The PDK used here is ASAP7 with modified .lib files: the timing, capacitance and power values were changed, while the .lef, .gds and wire RC files are unchanged. All results below are for the modified .lib, and differ from what the original PDK gives.

### config.mk
export PLATFORM = asap7
export DESIGN_NAME = pc_sequencer
export DESIGN_NICKNAME = d
export VERILOG_FILES = /design/src/rtl/pc_seq_pkg.sv /design/src/rtl/pc_next_calc.sv /design/src/rtl/pc_sequencer.sv
export SDC_FILE = /design/constraint.sdc
export NUM_CORES = 1
export LEC_CHECK = 0
export BUFFER_PORTS_ARGS = -buffer_cell BUFx4_ASAP7_75t_R
export CELL_PAD_IN_SITES_DETAIL_PLACEMENT = 0
export CELL_PAD_IN_SITES_GLOBAL_PLACEMENT = 1
export CORE_UTILIZATION = 42
export CORNER = TC
export DETAILED_ROUTE_END_ITERATION = 12
export PLACE_DENSITY_LB_ADDON = 0.1
export SLEW_MARGIN = 20
export SYNTH_ARGS = -nofsm -noshare
export SYNTH_HDL_FRONTEND = slang
export SYNTH_SLANG_ARGS = --single-unit
export TC_NLDM_LIB_FILES = /design/modified/asap7sc7p5t_AO_RVT_TT_nldm_211120.lib /design/modified/asap7sc7p5t_INVBUF_RVT_TT_nldm_220122.lib /design/modified/asap7sc7p5t_OA_RVT_TT_nldm_211120.lib /design/modified/asap7sc7p5t_SIMPLE_RVT_TT_nldm_211120.lib /design/modified/asap7sc7p5t_SEQ_RVT_TT_nldm_220123.lib
### constraint.sdc
# times in ps, capacitances in fF
create_clock -name clk -period 880 [get_ports clk]
set_clock_uncertainty 5 [all_clocks]
set_input_delay 44 -clock clk [delete_from_list [all_inputs] [get_ports clk]]
set_output_delay 44 -clock clk [all_outputs]
set_load 3 [all_outputs]
### src/rtl/pc_seq_pkg.sv
// ---------------------------------------------------------------------------
// pc_seq_pkg
// Shared types and constants for the fetch PC sequencer slice.
//   state_t    : sequencer FSM states (BOOT, RUN, MISS), 2-bit encoding
//   next_sel_t : selector for the next-PC mux (hold / sequential / target)
//   ADDR_W     : fetch address width
//   STEP_DEFAULT    : default sequential PC increment
//   ADDR_ALIGN_MASK : clears the byte-offset bits of a word address
// ---------------------------------------------------------------------------
package pc_seq_pkg;

    localparam int ADDR_W = 32;

    localparam logic [ADDR_W-1:0] STEP_DEFAULT    = 32'd4;
    localparam logic [ADDR_W-1:0] ADDR_ALIGN_MASK = 32'hFFFF_FFFC;

    typedef enum logic [1:0] {
        BOOT = 2'd0,
        RUN  = 2'd1,
        MISS = 2'd2
    } state_t;

    typedef enum logic [1:0] {
        SEL_HOLD = 2'd0,
        SEL_SEQ  = 2'd1,
        SEL_TGT  = 2'd2
    } next_sel_t;

endpackage

### src/rtl/pc_next_calc.sv
// ---------------------------------------------------------------------------
// pc_next_calc
// Combinational next-PC select.
// Ports:
//   pc      (in)  : current fetch address
//   target  (in)  : redirect address; byte-offset bits are dropped here
//   sel     (in)  : SEL_HOLD keeps pc, SEL_SEQ adds STEP (wraps mod 2^32),
//                   SEL_TGT loads the word-aligned target
//   pc_next (out) : value the PC register takes at the next edge
// ---------------------------------------------------------------------------
module pc_next_calc
    import pc_seq_pkg::*;
#(
    parameter logic [ADDR_W-1:0] STEP = STEP_DEFAULT
) (
    input  logic [ADDR_W-1:0] pc,
    input  logic [ADDR_W-1:0] target,
    input  next_sel_t         sel,
    output logic [ADDR_W-1:0] pc_next
);

    // Three-way mux; the sequential add relies on natural 32-bit wrap.
    always_comb begin
        pc_next = pc;
        case (sel)
            SEL_SEQ: pc_next = pc + STEP;
            SEL_TGT: pc_next = target & ADDR_ALIGN_MASK;
            default: pc_next = pc;
        endcase
    end

endmodule

### src/rtl/pc_sequencer.sv
// ---------------------------------------------------------------------------
// pc_sequencer
// Instruction-fetch PC sequencer with I-cache miss handling and branch
// redirects. Optional MIPS branch delay slot compiled in by defining the
// macro PC_SEQUENCER_DELAY_SLOT_EN.
// Parameters:
//   RESET_VEC : PC value loaded by reset
//   STEP      : sequential PC increment
// Ports:
//   clk         (in)  : clock, rising edge
//   rstn        (in)  : synchronous reset, active high (1 = reset)
//   hit         (in)  : I-cache hit for the current pc
//   stall       (in)  : downstream hold, pc does not advance
//   br_valid    (in)  : one-cycle redirect request
//   br_target   (in)  : redirect address, bits [1:0] ignored
//   refill_ack  (in)  : refill completion pulse, only honoured in MISS
//   pc          (out) : current fetch address (registered)
//   pc_en       (out) : high in the cycle whose edge loads a new pc
//   fetch_valid (out) : instruction at pc delivered this cycle
//   refill_req  (out) : level refill request while in MISS
//   refill_addr (out) : word-aligned miss address, zero when idle
// ---------------------------------------------------------------------------
module pc_sequencer
    import pc_seq_pkg::*;
#(
    parameter logic [ADDR_W-1:0] RESET_VEC = 32'h0000_0000,
    parameter logic [ADDR_W-1:0] STEP      = STEP_DEFAULT
) (
    input  logic              clk,
    input  logic              rstn,
    input  logic              hit,
    input  logic              stall,
    input  logic              br_valid,
    input  logic [ADDR_W-1:0] br_target,
    input  logic              refill_ack,
    output logic [ADDR_W-1:0] pc,
    output logic              pc_en,
    output logic              fetch_valid,
    output logic              refill_req,
    output logic [ADDR_W-1:0] refill_addr
);

    state_t            state, state_nxt;
    next_sel_t         sel;
    logic [ADDR_W-1:0] pc_nxt;
    logic [ADDR_W-1:0] tgt_sel;
    logic              pend_valid, pend_valid_nxt;
    logic [ADDR_W-1:0] pend_target, pend_target_nxt;
`ifdef PC_SEQUENCER_DELAY_SLOT_EN
    // Set once the delay-slot instruction has been fetched past, so the
    // next advance goes to the pending target.
    logic              pend_slot, pend_slot_nxt;
`endif

    pc_next_calc #(
        .STEP    (STEP)
    ) u_next (
        .pc      (pc),
        .target  (tgt_sel),
        .sel     (sel),
        .pc_next (pc_nxt)
    );

    // State, PC and pending-redirect registers; reset wins over everything,
    // which also drops any refill in flight.
    always_ff @(posedge clk) begin
        if (rstn) begin
            state       <= BOOT;
            pc          <= RESET_VEC;
            pend_valid  <= 1'b0;
            pend_target <= '0;
`ifdef PC_SEQUENCER_DELAY_SLOT_EN
            pend_slot   <= 1'b0;
`endif
        end else begin
            state       <= state_nxt;
            pc          <= pc_nxt;
            pend_valid  <= pend_valid_nxt;
            pend_target <= pend_target_nxt;
`ifdef PC_SEQUENCER_DELAY_SLOT_EN
            pend_slot   <= pend_slot_nxt;
`endif
        end
    end

    // Next-state and next-PC selection. A redirect that cannot be taken
    // right away is parked in pend_*; a newer br_valid always overwrites it.
    always_comb begin
        state_nxt       = state;
        sel             = SEL_HOLD;
        tgt_sel         = pend_target;
        pend_valid_nxt  = pend_valid;
        pend_target_nxt = pend_target;
`ifdef PC_SEQUENCER_DELAY_SLOT_EN
        pend_slot_nxt   = pend_slot;
`endif
        case (state)
            BOOT: begin
                state_nxt = RUN;
                if (br_valid) begin
                    pend_valid_nxt  = 1'b1;
                    pend_target_nxt = br_target;
`ifdef PC_SEQUENCER_DELAY_SLOT_EN
                    pend_slot_nxt   = 1'b0;
`endif
                end
            end
            RUN: begin
`ifdef PC_SEQUENCER_DELAY_SLOT_EN
                // The advance that coincides with br_valid is the delay
                // slot itself; the following advance takes the target.
                if (hit && !stall) begin
                    sel = SEL_SEQ;
                    if (br_valid) begin
                        pend_valid_nxt  = 1'b1;
                        pend_target_nxt = br_target;
                        pend_slot_nxt   = 1'b1;
                    end else if (pend_valid && pend_slot) begin
                        sel            = SEL_TGT;
                        pend_valid_nxt = 1'b0;
                        pend_slot_nxt  = 1'b0;
                    end else if (pend_valid) begin
                        pend_slot_nxt = 1'b1;
                    end
                end else begin
                    if (br_valid) begin
                        pend_valid_nxt  = 1'b1;
                        pend_target_nxt = br_target;
                        pend_slot_nxt   = 1'b0;
                    end
                    if (!hit) begin
                        state_nxt = MISS;
                    end
                end
`else
                // Redirects take priority over both stall and a miss.
                if (br_valid) begin
                    sel            = SEL_TGT;
                    tgt_sel        = br_target;
                    pend_valid_nxt = 1'b0;
                end else if (pend_valid) begin
                    sel            = SEL_TGT;
                    pend_valid_nxt = 1'b0;
                end else if (!hit) begin
                    state_nxt = MISS;
                end else if (!stall) begin
                    sel = SEL_SEQ;
                end
`endif
            end
            MISS: begin
                if (br_valid) begin
                    pend_valid_nxt  = 1'b1;
                    pend_target_nxt = br_target;
`ifdef PC_SEQUENCER_DELAY_SLOT_EN
                    pend_slot_nxt   = 1'b0;
`endif
                end
                if (refill_ack) begin
                    state_nxt = RUN;
`ifdef PC_SEQUENCER_DELAY_SLOT_EN
                    // The parked redirect waits for its delay slot in RUN.
`else
                    // Leave MISS straight onto the parked (or same-cycle)
                    // redirect target.
                    if (br_valid) begin
                        sel            = SEL_TGT;
                        tgt_sel        = br_target;
                        pend_valid_nxt = 1'b0;
                    end else if (pend_valid) begin
                        sel            = SEL_TGT;
                        pend_valid_nxt = 1'b0;
                    end
`endif
                end
            end
            default: begin
                state_nxt = BOOT;
            end
        endcase
    end

    // Status outputs decoded from the registered state; the refill address
    // is frozen because pc only changes on the edge that leaves MISS.
    always_comb begin
        pc_en       = (sel != SEL_HOLD);
        fetch_valid = (state == RUN) && hit;
        refill_req  = (state == MISS);
        refill_addr = (state == MISS) ? (pc & ADDR_ALIGN_MASK) : '0;
    end

endmodule

### asap7_excerpts/config.mk
# Excerpt of asap7/config.mk
# The design's config.mk overrides what is set with ?=.
export DONT_USE_CELLS          = *x1p*_ASAP7* *xp*_ASAP7*
export DONT_USE_CELLS          += SDF* ICG*
export PLACE_DENSITY ?= 0.60
export MIN_ROUTING_LAYER       ?= M2
export MIN_CLK_ROUTING_LAYER   ?= M4
export MAX_ROUTING_LAYER       ?= M7
### asap7_excerpts/tech.lef
# Excerpt of asap7/lef/asap7_tech_1x_201209.lef
LAYER M2
  TYPE ROUTING ;
  DIRECTION HORIZONTAL ;
  WIDTH 0.018 ;
  PITCH 0.045 0.036 ;
END M2
LAYER M3
  TYPE ROUTING ;
  DIRECTION VERTICAL ;
  PITCH 0.036 ;
  WIDTH 0.018 ;
END M3
LAYER M4
  TYPE ROUTING ;
  DIRECTION HORIZONTAL ;
  PITCH 0.048 ;
  WIDTH 0.024 ;
END M4
LAYER M5
  TYPE ROUTING ;
  DIRECTION VERTICAL ;
  PITCH 0.048 ;
  WIDTH 0.024 ;
END M5
LAYER M6
  TYPE ROUTING ;
  DIRECTION HORIZONTAL ;
  PITCH 0.064 ;
  WIDTH 0.032 ;
END M6
LAYER M7
  TYPE ROUTING ;
  DIRECTION VERTICAL ;
  PITCH 0.064 ;
  WIDTH 0.032 ;
  TYPE ROUTING ;
  DIRECTION VERTICAL ;
END M7
# Excerpt of asap7/lef/asap7sc7p5t_28_R_1x_220121a.lef
SITE asap7sc7p5t
  CLASS CORE ;
  SIZE 0.054 BY 0.270 ;
END asap7sc7p5t
### asap7_excerpts/setRC.tcl
# Excerpt of asap7/setRC.tcl
# kohm/um and fF/um, for estimates until the routed wires are extracted.
set_layer_rc -layer M2 -resistance 4.62311E-02 -capacitance 1.84542E-01
set_layer_rc -layer M3 -resistance 3.63251E-02 -capacitance 1.53955E-01
set_layer_rc -layer M4 -resistance 2.03083E-02 -capacitance 1.89434E-01
set_layer_rc -layer M5 -resistance 1.93005E-02 -capacitance 1.71593E-01
set_layer_rc -layer M6 -resistance 1.18619E-02 -capacitance 1.76146E-01
set_layer_rc -layer M7 -resistance 1.25311E-02 -capacitance 1.47030E-01
set_wire_rc -signal -resistance 3.23151E-02 -capacitance 1.73323E-01
set_wire_rc -clock -resistance 5.13971E-02 -capacitance 1.44549E-01
### asap7_excerpts/modified/cells.lib
/* modified .lib: these are not the original PDK's values */
/* An excerpt, not the whole library; the values are the modified ones that the flow read. Cells:
   for some kinds of gate, the type with the most instances after synthesis of run 1. It also covers
   part of the worst setup path after layout of run 1. Some of that path's arcs have their delay
   table, with only the index points near the path's slews and loads. Of an arc's conditions, only
   those that set its delay on the path are kept. Further tables are examples, with their first few
   index points only. All files have the units and conditions of the first. Other cells, attributes
   and tables are omitted. */
/* /design/modified/asap7sc7p5t_AO_RVT_TT_nldm_211120.lib (modified) */
library (asap7sc7p5t_AO_RVT_TT_nldm_211120) {
  delay_model : table_lookup;
  capacitive_load_unit (1,ff);
  leakage_power_unit : "1pW";
  time_unit : "1ps";
  voltage_unit : "1V";
  input_threshold_pct_fall : 50;
  input_threshold_pct_rise : 50;
  nom_voltage : 0.7;
  output_threshold_pct_fall : 50;
  output_threshold_pct_rise : 50;
  slew_lower_threshold_pct_fall : 10;
  slew_lower_threshold_pct_rise : 10;
  slew_upper_threshold_pct_fall : 90;
  slew_upper_threshold_pct_rise : 90;
  lu_table_template (delay_template_7x7_x1) {
    variable_1 : input_net_transition;
    variable_2 : total_output_net_capacitance;
  }
  cell (AO21x1_ASAP7_75t_R) {
    area : 0.08748;
    leakage_power () {
      value : 93.4264;
    }
    pin (Y) {
      direction : output;
      function : "(A1 * A2) + (B)";
    }
    pin (A1) {
      direction : input;
      capacitance : 0.600507;
    }
    pin (A2) {
      direction : input;
      capacitance : 0.615622;
    }
    pin (B) {
      direction : input;
      capacitance : 0.616396;
    }
  }
  cell (AO221x1_ASAP7_75t_R) {
    area : 0.1458;
    pin (Y) {
      direction : output;
      function : "(A1 * A2) + (B1 * B2) + (C)";
      timing () {
        related_pin : "B1";
        timing_sense : positive_unate;
        timing_type : combinational;
        when : "(A1 * !A2 * B2 * !C)";
        cell_fall (delay_template_7x7_x1) {
          index_1 ("20, 40, 80, 160");
          index_2 ("0.72, 1.44");
          values ( \
            "59.4506, 66.3551", \
            "70.6268, 77.6387", \
            "85.961, 93.0849", \
            "107.305, 115.015" \
          );
        }
      }
    }
    pin (A1) {
      direction : input;
      capacitance : 0.509663;
    }
    pin (A2) {
      direction : input;
      capacitance : 0.472614;
    }
    pin (B1) {
      direction : input;
      capacitance : 0.559263;
    }
    pin (B2) {
      direction : input;
      capacitance : 0.52375;
    }
    pin (C) {
      direction : input;
      capacitance : 0.520191;
    }
  }
}
/* /design/modified/asap7sc7p5t_INVBUF_RVT_TT_nldm_220122.lib (modified) */
library (asap7sc7p5t_INVBUF_RVT_TT_nldm_211120) {
  lu_table_template (delay_template_7x7_x1) {
    variable_1 : input_net_transition;
    variable_2 : total_output_net_capacitance;
  }
  cell (BUFx2_ASAP7_75t_R) {
    area : 0.0729;
    leakage_power () {
      value : 151.433;
    }
    pin (Y) {
      direction : output;
      function : "A";
      timing () {
        related_pin : "A";
        timing_sense : positive_unate;
        timing_type : combinational;
        cell_rise (delay_template_7x7_x1) {
          index_1 ("5, 10");
          index_2 ("1.44, 2.88");
          values ( \
            "17.9961, 21.5194", \
            "19.8851, 23.3345" \
          );
        }
      }
    }
    pin (A) {
      direction : input;
      capacitance : 0.59305;
    }
  }
  cell (INVx1_ASAP7_75t_R) {
    area : 0.04374;
    leakage_power () {
      value : 57.8094;
    }
    pin (Y) {
      direction : output;
      function : "!A";
      timing () {
        related_pin : "A";
        timing_sense : negative_unate;
        timing_type : combinational;
        cell_rise (delay_template_7x7_x1) {
          index_1 ("5, 10, 20");
          index_2 ("0.72, 1.44");
          values ( \
            "12.8473, 18.3047", \
            "16.1808, 21.6056", \
            "21.5634, 28.3996" \
          );
        }
      }
    }
    pin (A) {
      direction : input;
      capacitance : 0.892696;
    }
  }
}
/* /design/modified/asap7sc7p5t_OA_RVT_TT_nldm_211120.lib (modified) */
library (asap7sc7p5t_OA_RVT_TT_nldm_211120) {
  lu_table_template (delay_template_7x7_x1) {
    variable_1 : input_net_transition;
    variable_2 : total_output_net_capacitance;
  }
  cell (OA211x2_ASAP7_75t_R) {
    area : 0.11664;
    leakage_power () {
      value : 220.24;
    }
    pin (Y) {
      direction : output;
      function : "(A1 * B * C) + (A2 * B * C)";
      timing () {
        related_pin : "B";
        timing_sense : positive_unate;
        timing_type : combinational;
        when : "(A1 * A2 * C)";
        cell_fall (delay_template_7x7_x1) {
          index_1 ("20, 40, 80");
          index_2 ("1.44, 2.88");
          values ( \
            "49.7684, 54.7572", \
            "59.1825, 64.1053", \
            "76.4554, 81.5147" \
          );
        }
      }
    }
    pin (A1) {
      direction : input;
      capacitance : 0.58571;
    }
    pin (A2) {
      direction : input;
      capacitance : 0.62029;
    }
    pin (B) {
      direction : input;
      capacitance : 0.472574;
    }
    pin (C) {
      direction : input;
      capacitance : 0.485345;
    }
  }
}
/* /design/modified/asap7sc7p5t_SIMPLE_RVT_TT_nldm_211120.lib (modified) */
library (asap7sc7p5t_SIMPLE_RVT_TT_nldm_211120) {
  lu_table_template (delay_template_7x7_x1) {
    variable_1 : input_net_transition;
    variable_2 : total_output_net_capacitance;
  }
  power_lut_template (power_template_7x7_x1) {
    variable_1 : input_transition_time;
    variable_2 : total_output_net_capacitance;
  }
  cell (AND3x1_ASAP7_75t_R) {
    area : 0.08748;
    leakage_power () {
      value : 73.5548;
    }
    pin (Y) {
      direction : output;
      function : "(A * B * C)";
      timing () {
        related_pin : "A";
        timing_sense : positive_unate;
        timing_type : combinational;
        cell_rise (delay_template_7x7_x1) {
          index_1 ("5, 10");
          index_2 ("0.72, 1.44");
          values ( \
            "33.5119, 39.299", \
            "35.4945, 41.3539" \
          );
        }
      }
      internal_power () {
        related_pin : "C";
        rise_power (power_template_7x7_x1) {
          index_1 ("5, 10, 20");
          index_2 ("0.72, 1.44, 2.88");
          values ( \
            "0.120187, 0.12543, 0.131065", \
            "0.116235, 0.121238, 0.126906", \
            "0.110408, 0.114947, 0.117763" \
          );
        }
      }
    }
    pin (A) {
      direction : input;
      capacitance : 0.725399;
    }
    pin (B) {
      direction : input;
      capacitance : 0.680208;
    }
    pin (C) {
      direction : input;
      capacitance : 0.679317;
    }
  }
  cell (NAND2x1_ASAP7_75t_R) {
    area : 0.08748;
    leakage_power () {
      value : 67.5143;
    }
    pin (Y) {
      direction : output;
      function : "(!A) + (!B)";
      timing () {
        related_pin : "A";
        timing_sense : negative_unate;
        timing_type : combinational;
        cell_rise (delay_template_7x7_x1) {
          index_1 ("5, 10, 20");
          index_2 ("0.72, 1.44");
          values ( \
            "10.7922, 13.875", \
            "12.5762, 15.7602", \
            "16.3807, 19.5047" \
          );
        }
      }
      internal_power () {
        related_pin : "B";
        rise_power (power_template_7x7_x1) {
          index_1 ("5, 10");
          index_2 ("0.72, 1.44");
          values ( \
            "0.137665, 0.143142", \
            "0.13225, 0.13654" \
          );
        }
      }
    }
    pin (A) {
      direction : input;
      capacitance : 1.51498;
    }
    pin (B) {
      direction : input;
      capacitance : 1.51521;
    }
  }
  cell (NOR2x1_ASAP7_75t_R) {
    area : 0.08748;
    leakage_power () {
      value : 70.574;
    }
    pin (Y) {
      direction : output;
      function : "(!A * !B)";
    }
    pin (A) {
      direction : input;
      capacitance : 1.1015;
    }
    pin (B) {
      direction : input;
      capacitance : 1.1189;
    }
  }
  cell (NOR2x2_ASAP7_75t_R) {
    area : 0.1458;
    pin (Y) {
      direction : output;
      function : "(!A * !B)";
      timing () {
        related_pin : "B";
        timing_sense : negative_unate;
        timing_type : combinational;
        cell_rise (delay_template_7x7_x1) {
          index_1 ("20, 40, 80");
          index_2 ("1.44, 2.88");
          values ( \
            "18.0209, 23.2145", \
            "22.9429, 29.7188", \
            "29.1615, 38.4705" \
          );
        }
      }
    }
    pin (A) {
      direction : input;
      capacitance : 2.12387;
    }
    pin (B) {
      direction : input;
      capacitance : 2.25591;
    }
  }
  cell (OR3x1_ASAP7_75t_R) {
    area : 0.08748;
    leakage_power () {
      value : 130.398;
    }
    pin (Y) {
      direction : output;
      function : "(A) + (B) + (C)";
    }
    pin (A) {
      direction : input;
      capacitance : 0.839943;
    }
    pin (B) {
      direction : input;
      capacitance : 0.785348;
    }
    pin (C) {
      direction : input;
      capacitance : 0.785754;
    }
  }
  cell (OR3x2_ASAP7_75t_R) {
    area : 0.10206;
    pin (Y) {
      direction : output;
      function : "(A) + (B) + (C)";
      timing () {
        related_pin : "A";
        timing_sense : positive_unate;
        timing_type : combinational;
        cell_fall (delay_template_7x7_x1) {
          index_1 ("40, 80");
          index_2 ("2.88, 5.76, 11.52");
          values ( \
            "80.153, 91.5291, 110.511", \
            "97.5863, 109.279, 128.646" \
          );
        }
      }
    }
    pin (A) {
      direction : input;
      capacitance : 0.839873;
    }
    pin (B) {
      direction : input;
      capacitance : 0.782579;
    }
    pin (C) {
      direction : input;
      capacitance : 0.824267;
    }
  }
  cell (OR5x2_ASAP7_75t_R) {
    area : 0.13122;
    pin (Y) {
      direction : output;
      function : "(A) + (B) + (C) + (D) + (E)";
      timing () {
        related_pin : "D";
        timing_sense : positive_unate;
        timing_type : combinational;
        cell_fall (delay_template_7x7_x1) {
          index_1 ("40, 80, 160");
          index_2 ("5.76, 11.52");
          values ( \
            "129.019, 151.29", \
            "139.497, 161.887", \
            "155.59, 178.589" \
          );
        }
      }
    }
    pin (A) {
      direction : input;
      capacitance : 0.734289;
    }
    pin (B) {
      direction : input;
      capacitance : 0.666659;
    }
    pin (C) {
      direction : input;
      capacitance : 0.66404;
    }
    pin (D) {
      direction : input;
      capacitance : 0.666196;
    }
    pin (E) {
      direction : input;
      capacitance : 0.718794;
    }
  }
  cell (TIELOx1_ASAP7_75t_R) {
    area : 0.04374;
    leakage_power () {
      value : 1.49003;
    }
    pin (L) {
      direction : output;
      function : "0";
    }
  }
  cell (XNOR2x2_ASAP7_75t_R) {
    area : 0.16038;
    leakage_power () {
      value : 177.403;
    }
    pin (Y) {
      direction : output;
      function : "(A * B) + (!A * !B)";
      timing () {
        related_pin : "A";
        timing_sense : positive_unate;
        timing_type : combinational;
        when : "B";
        cell_rise (delay_template_7x7_x1) {
          index_1 ("5, 10, 20");
          index_2 ("1.44, 2.88");
          values ( \
            "27.0364, 31.5991", \
            "28.4619, 33.024", \
            "31.2375, 35.7845" \
          );
        }
      }
    }
    pin (A) {
      direction : input;
      capacitance : 1.12828;
    }
    pin (B) {
      direction : input;
      capacitance : 1.0908;
    }
  }
}
/* /design/modified/asap7sc7p5t_SEQ_RVT_TT_nldm_220123.lib (modified) */
library (asap7sc7p5t_SEQ_RVT_TT_nldm_220123) {
  lu_table_template (delay_template_7x7) {
    variable_1 : input_net_transition;
    variable_2 : total_output_net_capacitance;
  }
  power_lut_template (passive_power_template_7x1) {
    variable_1 : input_transition_time;
  }
  cell (DFFHQNx1_ASAP7_75t_R) {
    area : 0.2916;
    leakage_power () {
      value : 284.874;
    }
    pin (QN) {
      direction : output;
      function : "IQN";
      timing () {
        related_pin : "CLK";
        timing_sense : non_unate;
        timing_type : rising_edge;
        cell_fall (delay_template_7x7) {
          index_1 ("20, 40");
          index_2 ("2.88, 5.76, 11.52, 23.04");
          values ( \
            "122.153, 145.894, 185.304, 258.196", \
            "132.902, 156.647, 196.086, 268.959" \
          );
        }
      }
    }
    pin (CLK) {
      direction : input;
      capacitance : 0.560188;
      internal_power () {
        when : "(!D * !QN)";
        fall_power (passive_power_template_7x1) {
          index_1 ("5, 10, 20");
          values ( \
            "0.745988, 0.741527, 0.733858" \
          );
        }
      }
    }
    pin (D) {
      direction : input;
      capacitance : 0.65941;
    }
    ff (IQN,IQNN) {
      clocked_on : "CLK";
      next_state : "!D";
    }
  }
}
(results with the modified .lib)
# [Use of the excerpt's cells after synthesis of run 1]
[synth_cell_usage] cell="DFFHQNx1" n=63 total_area_um2=18.371
[synth_cell_usage] cell="AND3x1" n=52 total_area_um2=4.549
[synth_cell_usage] cell="NAND2x1" n=49 total_area_um2=4.287
[synth_cell_usage] cell="BUFx2" n=44 total_area_um2=3.208
[synth_cell_usage] cell="AO21x1" n=43 total_area_um2=3.762
[synth_cell_usage] cell="INVx1" n=43 total_area_um2=1.881
[synth_cell_usage] cell="OA211x2" n=35 total_area_um2=4.082
[synth_cell_usage] cell="NOR2x1" n=32 total_area_um2=2.799
[synth_cell_usage] cell="OR3x1" n=16 total_area_um2=1.400
[synth_cell_usage] cell="OR5x2" n=2 total_area_um2=0.262
[synth_cell_usage] cell="OR3x2" n=2 total_area_um2=0.204
[synth_cell_usage] cell="XNOR2x2" n=1 total_area_um2=0.160
[synth_cell_usage] cell="AO221x1" n=1 total_area_um2=0.146
[synth_cell_usage] cell="NOR2x2" n=1 total_area_um2=0.146
[synth_cell_usage] cell="TIELOx1" n=1 total_area_um2=0.044
[synth_cell_usage] cell="types not in the excerpt (17)" n=108 total_area_um2=11.897
[synth_cell_usage] cell="total" n=493 total_area_um2=57.197

# [Worst setup path after layout of run 1, arc by arc]
# Extracted parasitics: loads include the wires, and delays are computed at the effective capacitance, not at the whole load.
[layout_path_start] path_kind="reg2reg" launch_clk_at_ps=70.0
[layout_path_arcs] cell="DFFHQNx1" arc="CLK->QN" edge_in_out="rise->fall" wire_delay_in_ps=0.0 input_transition_ps=27.0 fanout=7 load_fF=6.40 arc_delay_ps=153.8 out_arrival_ps=223.8
[layout_path_arcs] cell="OR5x1" arc="A->Y" edge_in_out="fall->fall" wire_delay_in_ps=0.6 input_transition_ps=112.5 fanout=9 load_fF=8.95 arc_delay_ps=162.7 out_arrival_ps=387.1
[layout_path_arcs] cell="OR5x2" arc="D->Y" edge_in_out="fall->fall" wire_delay_in_ps=1.5 input_transition_ps=131.4 fanout=5 load_fF=5.93 arc_delay_ps=150.2 out_arrival_ps=538.8
[layout_path_arcs] cell="OR3x2" arc="A->Y" edge_in_out="fall->fall" wire_delay_in_ps=0.6 input_transition_ps=67.5 fanout=4 load_fF=6.09 arc_delay_ps=104.5 out_arrival_ps=643.9
[layout_path_arcs] cell="AO221x1" arc="B1->Y" edge_in_out="fall->fall" wire_delay_in_ps=0.5 input_transition_ps=55.2 fanout=1 load_fF=0.59 arc_delay_ps=75.2 out_arrival_ps=719.6
[layout_path_arcs] cell="OA211x2" arc="B->Y" edge_in_out="fall->fall" wire_delay_in_ps=0.0 input_transition_ps=25.4 fanout=1 load_fF=2.34 arc_delay_ps=55.3 out_arrival_ps=775.0
[layout_path_arcs] cell="NOR2x2" arc="B->Y" edge_in_out="fall->rise" wire_delay_in_ps=0.2 input_transition_ps=23.2 fanout=1 load_fF=0.80 arc_delay_ps=16.4 out_arrival_ps=791.5
[layout_capture] t_arrival_ps=791.6 required_time_ps=921.4 path_slack_ps=129.8

(results with the modified .lib)
==> results of run 1 <==
flip-flops by register name, summed over array words and instances (netlist names):
register and flops:
pend_valid 1, pend_target 30, pc 30, state 2
metrics by stage:
step           std cells  area (um^2)  hold slack [ps]  total power [uW]
5_1_grt              671        70.92            12.50             273.5
6_report             671        70.92            13.17             266.8
3_5_place_dp         639        67.10            80.94             179.9
3_3_place_gp         639        67.10            80.11             179.6
4_1_cts              662        70.26           0.2130             267.1
2_1_floorplan        496        57.33            58.82             167.8
repair_timing:
item,CTS,global route
hold buffers,7,9
endpoints found under the hold margin,8,9
setup buffers,0,0
cell type report:
cell class,count,area [um^2],share of cell area
clock buffer,15,2.581,0.03639
timing repair buffer,122,11.93,0.1682
sequential,63,18.40,0.2595
tie,4,0.1750,0.002467
clock inverter,1,0.07290,0.001028
multi-input combinational,339,33.37,0.4706
tap,84,2.449,0.03454
inverter,43,1.939,0.02734
cell usage in the layout, fill, tap and decap left out, drive strengths merged, types with 5 or more instances in the layout:
cell and instances:
AO32 11, NAND2 49, AND2 8, NOR2 33, OR2 6, INV 44
AOI21 14, OAI21 8, OR5 5, DFFHQN 63, AND3 52, BUF 137
OR4 16, OA21 29, OR3 18, AO21 43, OA211 35
metal layers:
metal / vias up / track usage
M1: 1902 / -
M2: 2594 / 0.2241
M3: 307 / 0.1712
M4: 78 / 0.03939
M5: 0 / 0.02819
M6: 0 / 0
M7: - / 0
cell families after synthesis:
logic type | count (synthesis) | share of synthesized area
xor gates and xnor gates | 1 | 0.002804
DFF | 63 | 0.3212
AOI/OAI and AO/OA | 149 | 0.2809
buffers and inverters | 90 | 0.09457
other | 1 | 0.0007647
and+or+nand+nor | 189 | 0.2998
power by group through the flow:
stage               Sequential, uW  Combinational, uW  Clock, uW
floorplan                      130               37.6          0
global placement               133               46.5          0
detailed placement             133               46.7          0
CTS                            129               47.4       91.1
global route                   129               50.3       94.2
finish                         129               47.9       90.3
worst max-delay path, cell delays in order (launching register included):
cell and delay (ps):
DFFHQNx1 154, OR5x1 163, OR5x2 150, OR3x2 104, AO221x1 75, OA211x2 55
NOR2x2 16
worst max path at each step:
stage	startpoint	to	slack, ps	cells past startpoint
after floorplan	pc[3]	pc[23]	219	7
after global placement	pc[2]	pc[23]	140	6
after detailed placement	pc[2]	pc[23]	137	6
after CTS	pc[2]	pc[23]	136	6
after global routing	pc[2]	pc[23]	119	6
final	pc[2]	pc[23]	130	6
==> results by group, run 1 <==
Die
  • Initial Utilization: 0.4344
  • Rows: 42
  • IO Pins: 105
  • Die X: 13.67 um
  • Core Area: 131.7 um^2
  • Die area: 186.8 um^2
  • Die height: 13.67 um

Synthesis
  • Post-synth cell types: 32
  • Post-synth top area share: 0.3212
  • Commonest cells post-synth: 63 x DFFHQNx1, 52 x AND3x1, 49 x NAND2x1, 44 x BUFx2
  • Number of synthesized register bits: 63
  • Ys async rst share: 0
  • Most common cell in the synthesized netlist: DFFHQNx1
  • Largest cells by area after synthesis: DFFHQNx1 32%, AND3x1 8.0%, NAND2x1 7.5%
  • Cell count after synthesis: 493
  • Ys Warns: 1
  • Mean Syn Cell Area: 0.1160 um^2
  • Synth area leader: DFFHQNx1
  • Top_reg_cell synth: DFFHQNx1
  • Post-synthesis sequential area ratio: 0.3212
  • Synthesized area: 57.20 um^2

Worst setup path
  • Reg-to-reg endpoint: pc[23]
  • Crit. End Element: register
  • R2R depth: 6
  • Critical Path Source Type: register
  • CP max FO: 9
  • Reg2Reg Launch Point: pc[2]
  • Worst path required time: 921 ps
  • R2r setup slk: 130 ps
  • Crit path kind: register to register
  • Crit path DAT: 792 ps

Routing
  • First-pass DRT Iterations: 4
  • WL/cell: 2.118 um
  • Top Layer Used: M5
  • M4 wire len: 127 um
  • 1st-iter DRT viols: 122
  • Antenna Violating Nets Remaining: 0
  • M3 wire len: 645 um
  • M2 WL: 588 um
  • Final wirelength: 1.421 mm
  • Residual DRC: 0
  • Vias per cell: 7.274
  • Via count: 4881

Timing
  • Tmin final: 750.2 ps
  • Crit share post-route: 0.8525
  • PnR worst setup slack: 129.8 ps
  • Worst-margin pin slew: 240.4 ps
  • Setup violations, final: 0
  • Max Slew Vio Count: 0
  • RSZ-0062 raised after global routing: no
  • Setup_tns: 0 ps
  • FMAX: 1333 MHz
  • Fin. Hold Viols: 0
  • Rel. slew slack: 0.2488

Pwr
  • Max rail drop VDD: 0.001329 V
  • Pwr/cell area: 3763 nW/um^2
  • Sequential cell fraction of total power: 0.482
  • Internal power: 192.4 uW
  • Clock network fraction of design power: 0.339
  • P_sw: 74.34 uW
  • Sw Ratio: 0.2786
  • Pleak: 0.07614 uW
  • Comb power frac: 0.179

Layout
  • Final core occ: 0.5386
  • Ant diodes: 0
  • Filler Cells Inserted: 734
  • Share of cells above drive strength 1: 0.3884
  • P&R area growth vs syn: 23.99%
  • Total Nets Final: 620

Min path
  • Hold depth: 3
  • Hold_sp: rstn
  • Worst Hold Class: primary input to register
  • Hold path endpoint: state[0]

Global route
  • Tot GR Track Use: 0.09412
  • Largest net degree at the start of global routing: 64
  • Number of global-route vias before repair: 4407
  • First-pass GRT wire length: 2.194 mm
  • GRT Residual Overflow: 0

Placement
  • Gpl congestion: 0.5310
  • DP Worst Slack: 136.7 ps
  • Hpwl dp: 1.029 mm
  • Port Buffers: 98

Clocking
  • Total CTS buffers: 9
  • H-tree depth: 3
  • TritonCTS clock tree: built
  • Clk buf depth: 2
  • Clock-pin slew on the worst setup and hold paths: 27 ps
  • CTS resizes: 0
  • Clock latency of the later-clocked register in the worst-skew pair: 70 ps
  • Clk root buf: BUFx4
  • Clock sink total: 63

Run
  • Reported max-cap violation count: 0

Outcome
  • Status: finished clean
(Power assumes the default switching activity.)
==> run 2, diff against run 1 <==
--- a/config.mk
+++ b/config.mk
@@ -5,13 +5,15 @@
 export SDC_FILE = /design/constraint.sdc
 export NUM_CORES = 1
 export LEC_CHECK = 0
-export BUFFER_PORTS_ARGS = -buffer_cell BUFx4_ASAP7_75t_R
+export BUFFER_PORTS_ARGS = -buffer_cell BUFx2_ASAP7_75t_R
 export CELL_PAD_IN_SITES_DETAIL_PLACEMENT = 0
 export CELL_PAD_IN_SITES_GLOBAL_PLACEMENT = 1
 export CORE_UTILIZATION = 42
 export CORNER = TC
+export CTS_CLUSTER_SIZE = 10
 export DETAILED_ROUTE_END_ITERATION = 12
 export PLACE_DENSITY_LB_ADDON = 0.1
+export RECOVER_POWER = 100
 export SLEW_MARGIN = 20
 export SYNTH_ARGS = -nofsm -noshare
 export SYNTH_HDL_FRONTEND = slang
(results with the modified .lib)
==> results by group, run 2 (synthesis gave the netlist of run 1 again) <==
Outcome
  • Status: complete, but fails checks
  • Failing checks: slew limit

Timing
  • Setup_tns: 0 ps
  • PnR worst setup slack: 92.28 ps
  • Setup violations, final: 0
  • Tmin final: 787.7 ps
  • Fin. Hold Viols: 0
  • FMAX: 1269 MHz
  • RSZ-0062 raised after global routing: no
  • Crit share post-route: 0.8951
  • Worst-margin pin slew: 375.3 ps
  • Max Slew Vio Count: 20
  • Rel. slew slack: -0.1727

Worst setup path
  • Highest-delay cell along the critical path: DFFHQNx1
  • Crit path DAT: 739 ps
  • Crit. End Element: output pin
  • Critical Path Source Type: register
  • Worst path required time: 831 ps
  • Crit path kind: register to output pin
  • Largest stage delay on the critical path: 238 ps
  • Critical Path, Cell by Cell: OR3x1 > OR3x1 > BUFx2 > NAND2x1 > BUFx2
  • CP max FO: 25

Die
  • Rows: 42
  • Die X: 13.67 um
  • Die height: 13.67 um
  • Core Area: 131.7 um^2
  • IO Pins: 105
  • Die area: 186.8 um^2
  • Initial Utilization: 0.4344

Placement
  • DP Worst Slack: 137.6 ps
  • Gpl congestion: 0.5461
  • Hpwl dp: 1.011 mm
  • Port Buffers: 98

Run
  • Reported max-cap violation count: 0

Clocking
  • CTS Hold Bufs: 15
  • Postcts setup bufs: 0
  • Clk buf depth: 2
  • Clock latency of the later-clocked register in the worst-skew pair: 69 ps
  • Clock-pin slew on the worst setup and hold paths: 25 ps
  • CTS resizes: 0
  • H-tree depth: 3
  • TritonCTS clock tree: built
  • Clk root buf: BUFx4
  • Total CTS buffers: 9
  • Clock sink total: 63

Layout
  • Ant diodes: 0
  • Filler Cells Inserted: 761
  • Largest regs: pc (30), pend_target (30), state (2)
  • Most common cell after layout, fill and taps aside: BUFx2
  • Total Nets Final: 621
  • P&R area growth vs syn: 17.95%
  • Most frequent cells in the layout: 119 x BUFx2, 63 x DFFHQNx1, 52 x AND3x1, 49 x NAND2x1, 43 x AO21x1
  • Share of cells above drive strength 1: 0.3793

Global route
  • Number of global-route vias before repair: 4458
  • Largest net degree at the start of global routing: 63
  • Tot GR Track Use: 0.09354
  • First-pass GRT wire length: 2.176 mm
  • GRT Residual Overflow: 0

Pwr
  • Pleak: 0.06632 uW
  • Max rail drop VDD: 0.001261 V
  • Pwr/cell area: 3718 nW/um^2

Routing
  • Antenna Violating Nets Remaining: 0
  • Vias per cell: 7.202
  • Residual DRC: 0
  • Via count: 4840
  • Final wirelength: 1.407 mm
  • First-pass DRT Iterations: 4
  • 1st-iter DRT viols: 112
  • WL/cell: 2.094 um

Min path
  • Worst Hold Class: primary input to register
-- run 2: changes by cell type in the layout (fill, tap and decap cells not counted), moves of 2 or more --
cell    delta
BUFx2    +103
INVx2      +2
OR3x1      +2
BUFx3      -2
OR3x2      -2
BUFx4f     -2
BUFx4     -98
-- run 2: metrics by stage --
| stage | hold WS (ps) | utilization | total power, uW | instances | area, um^2 |
|---|---|---|---|---|---|
| global route | 6.751 | 0.5124 | 257.8 | 672 | 67.46 |
| global placement | 78.19 | 0.4888 | 176.9 | 641 | 64.36 |
| CTS | 6.390 | 0.5137 | 252.7 | 672 | 67.64 |
| floorplan | 58.82 | - | 167.8 | 496 | 57.33 |
| finish | 8.872 | 0.5124 | 250.9 | 672 | 67.46 |
| detailed placement | 78.27 | 0.4888 | 177.2 | 641 | 64.36 |
-- run 2: final cells by class --
cell class / instances / area [um^2] / share of cell area
sequential: 63 / 18.37 / 0.2723
inverter: 43 / 1.939 / 0.02874
timing repair buffer: 123 / 9.040 / 0.1340
clock inverter: 3 / 0.2041 / 0.003026
tie: 4 / 0.1750 / 0.002593
tap: 84 / 2.449 / 0.03631
clock buffer: 13 / 1.983 / 0.02939
multi-input combinational: 339 / 33.30 / 0.4936
-- run 2: power breakdown --
| group | leakage (uW) | switching [uW] | total (uW) | internal (uW) |
|---|---|---|---|---|
| combinational | 0.0456 | 27.4 | 45.2 | 17.7 |
| sequential | 0.0175 | 8.78 | 128 | 120 |
| clock | 0.00324 | 37.2 | 77.3 | 40.1 |
| total | 0.0663 | 73.4 | 251 | 177 |
-- run 2: path summary, 6_finish.rpt --
kind | slack [ps] | cells past startpoint | to | startpoint
max | 92 | 5 | pc_en | state[0]
min | 9 | 2 | pc[23] | rstn
max reg2reg | 108 | 6 | pc[27] | pc[2]
min reg2reg | 133 | 2 | pend_target[27] | pend_target[27]
-- run 2: per-layer routing --
metal,up-vias,track usage,wire length [um]
M1,1904,-,-
M2,2569,0.2258,582
M3,288,0.1698,635
M4,79,0.03547,125
M5,0,0.02865,64
M6,0,0,0
M7,-,0,0
-- run 2: worst max-delay path: cells and delay by family, from the launching register on --
kind,cells,cell delay [ps]
AND/OR/NAND/NOR,3,307
buffers and inverters,2,116
flip-flops,1,238
==> run 3, diff against run 2 <==
==> constraint.sdc (replaced) <==
# times in ps, capacitances in fF
create_clock -name clk -period 780 [get_ports clk]
set_clock_uncertainty 5 [all_clocks]
set_input_delay 39 -clock clk [delete_from_list [all_inputs] [get_ports clk]]
set_output_delay 39 -clock clk [all_outputs]
set_load 3 [all_outputs]
(results with the modified .lib)
==> results by group, run 3 (synthesis gave the netlist of run 1 again) <==
Min path
  • Worst Hold Class: primary input to register
  • Hold depth: 2
  • Hold_sp: rstn
  • Hold path endpoint: state[0]

Layout
  • P&R area growth vs syn: 19.35%
  • Area of the multi-input gates: 33.32 um^2
  • Largest regs: pc (30), pend_target (30), state (2)
  • Share of cells above drive strength 1: 0.3862
  • Total Nets Final: 626
  • Filler Cells Inserted: 766
  • Most frequent cells in the layout: 124 x BUFx2, 62 x DFFHQNx1, 52 x AND3x1, 49 x NAND2x1, 43 x AO21x1
  • Area occupied by registers: 18.40 um^2
  • Ant diodes: 0
  • Most common cell after layout, fill and taps aside: BUFx2

Clocking
  • Total CTS buffers: 9
  • H-tree depth: 3
  • Clock sink total: 63
  • Postcts setup bufs: 0
  • Clock-pin slew on the worst setup and hold paths: 27 ps
  • TritonCTS clock tree: built
  • Clk buf depth: 2
  • Clock latency of the later-clocked register in the worst-skew pair: 70 ps
  • Clk root buf: BUFx4

Global route
  • Largest net degree at the start of global routing: 46
  • Tot GR Track Use: 0.09457
  • First-pass GRT wire length: 2.197 mm
  • GRT Residual Overflow: 0
  • Number of global-route vias before repair: 4451

Timing
  • RSZ-0062 raised after global routing: no
  • Max Slew Vio Count: 0
  • Setup violations, final: 0
  • Tmin final: 730.1 ps
  • Worst-margin pin slew: 215.1 ps
  • Setup_tns: 0 ps
  • FMAX: 1370 MHz
  • Rel. slew slack: 0.3277
  • Fin. Hold Viols: 0
  • Crit share post-route: 0.9360

Routing
  • Antenna Violating Nets Remaining: 0
  • Vias per cell: 7.238
  • Via count: 4900
  • 1st-iter DRT viols: 129
  • WL/cell: 2.086 um
  • Residual DRC: 0
  • First-pass DRT Iterations: 4
  • Final wirelength: 1.412 mm

Pwr
  • Pwr/cell area: 4334 nW/um^2
  • Comb power frac: 0.176
  • Internal power: 211.2 uW
  • P_sw: 84.61 uW
  • Sequential cell fraction of total power: 0.486
  • Tot Pwr: 295.9 uW
  • Clock network fraction of design power: 0.338
  • Sw Ratio: 0.2860
  • Max rail drop VDD: 0.001109 V
  • Pleak: 0.06794 uW

Worst setup path
  • Reg-to-reg endpoint: pc[27]
  • Crit path DAT: 759 ps
  • R2r setup slk: 50 ps
  • Critical Path Source Type: register
  • Crit. End Element: register
  • Worst path required time: 809 ps
  • R2R depth: 7
  • Crit path from: pc[2]
  • Crit path kind: register to register
  • Reg2Reg Launch Point: pc[2]
  • CP max FO: 9

Die
  • Initial Utilization: 0.4344
  • Core Area: 131.7 um^2
  • Rows: 42
  • Die X: 13.67 um
  • IO Pins: 105
  • Die height: 13.67 um
  • Die area: 186.8 um^2

Placement
  • Gpl congestion: 0.5436
  • Port Buffers: 98
  • Hpwl dp: 1.025 mm

Outcome
  • Status: finished clean

Run
  • Reported max-cap violation count: 0
run 3: metal layers:
layer / wire (um) / share of wire / global-route usage
M5: 69 / 0.049 / 0.02979
M3: 636 / 0.45 / 0.1752
M4: 125 / 0.089 / 0.03504
M2: 581 / 0.41 / 0.2245
M6: 0 / 0 / 0
M7: 0 / 0 / 0
run 3: area by class of cell:
cell class / instances / share of cell area
tap: 84 / 0.03588
clock buffer: 14 / 0.03545
inverter: 43 / 0.02798
clock inverter: 2 / 0.001922
tie: 4 / 0.002563
multi-input combinational: 339 / 0.4880
timing repair buffer: 128 / 0.1386
sequential: 63 / 0.2695
run 3: critical path, stage by stage, from the launching register on:
cell and delay [ps]:
DFFHQNx1 152, OR5x1 101, BUFx2 41, OR3x1 105, OR4x1 128, OR3x1 71
AO22x2 61, AOI21x1 29
run 3: stage by stage:
step                worst slack, ps  hold slack, ps    util  cells  cell area, um^2
finish                        49.91          0.3912  0.5185    677            68.26
global route                  34.98          0.1218  0.5185    677            68.26
CTS                           83.98          0.3156  0.5216    677            68.67
detailed placement            89.29           73.39  0.4939    646            65.03
global placement              88.63           73.22  0.4906    643            64.59
floorplan                     119.2           53.82       -    496            57.33
run 3: power groups by stage:
stage,clock (uW),sequential (uW),combinational (uW)
5_1_grt,104,144,54.8
3_5_place_dp,0,149,51.6
2_1_floorplan,0,147,42.4
4_1_cts,101,144,52.9
6_report,99.9,144,52.0
3_3_place_gp,0,149,50.7
run 3: how the worst max path moves through the flow:
stage | endpoint | slack, ps | depth (start not counted)
after floorplan | pc[23] | 119 | 7
after global placement | pc[23] | 89 | 7
after detailed placement | pc[23] | 89 | 7
after CTS | pc[27] | 84 | 7
after global routing | pc[27] | 35 | 7
final | pc[27] | 50 | 7
run 3: timing repair:
item                      in CTS  in global routing
gates resized for setup        0                  0
hold endpoints to repair      15                  0
hold buffers                  15                  0
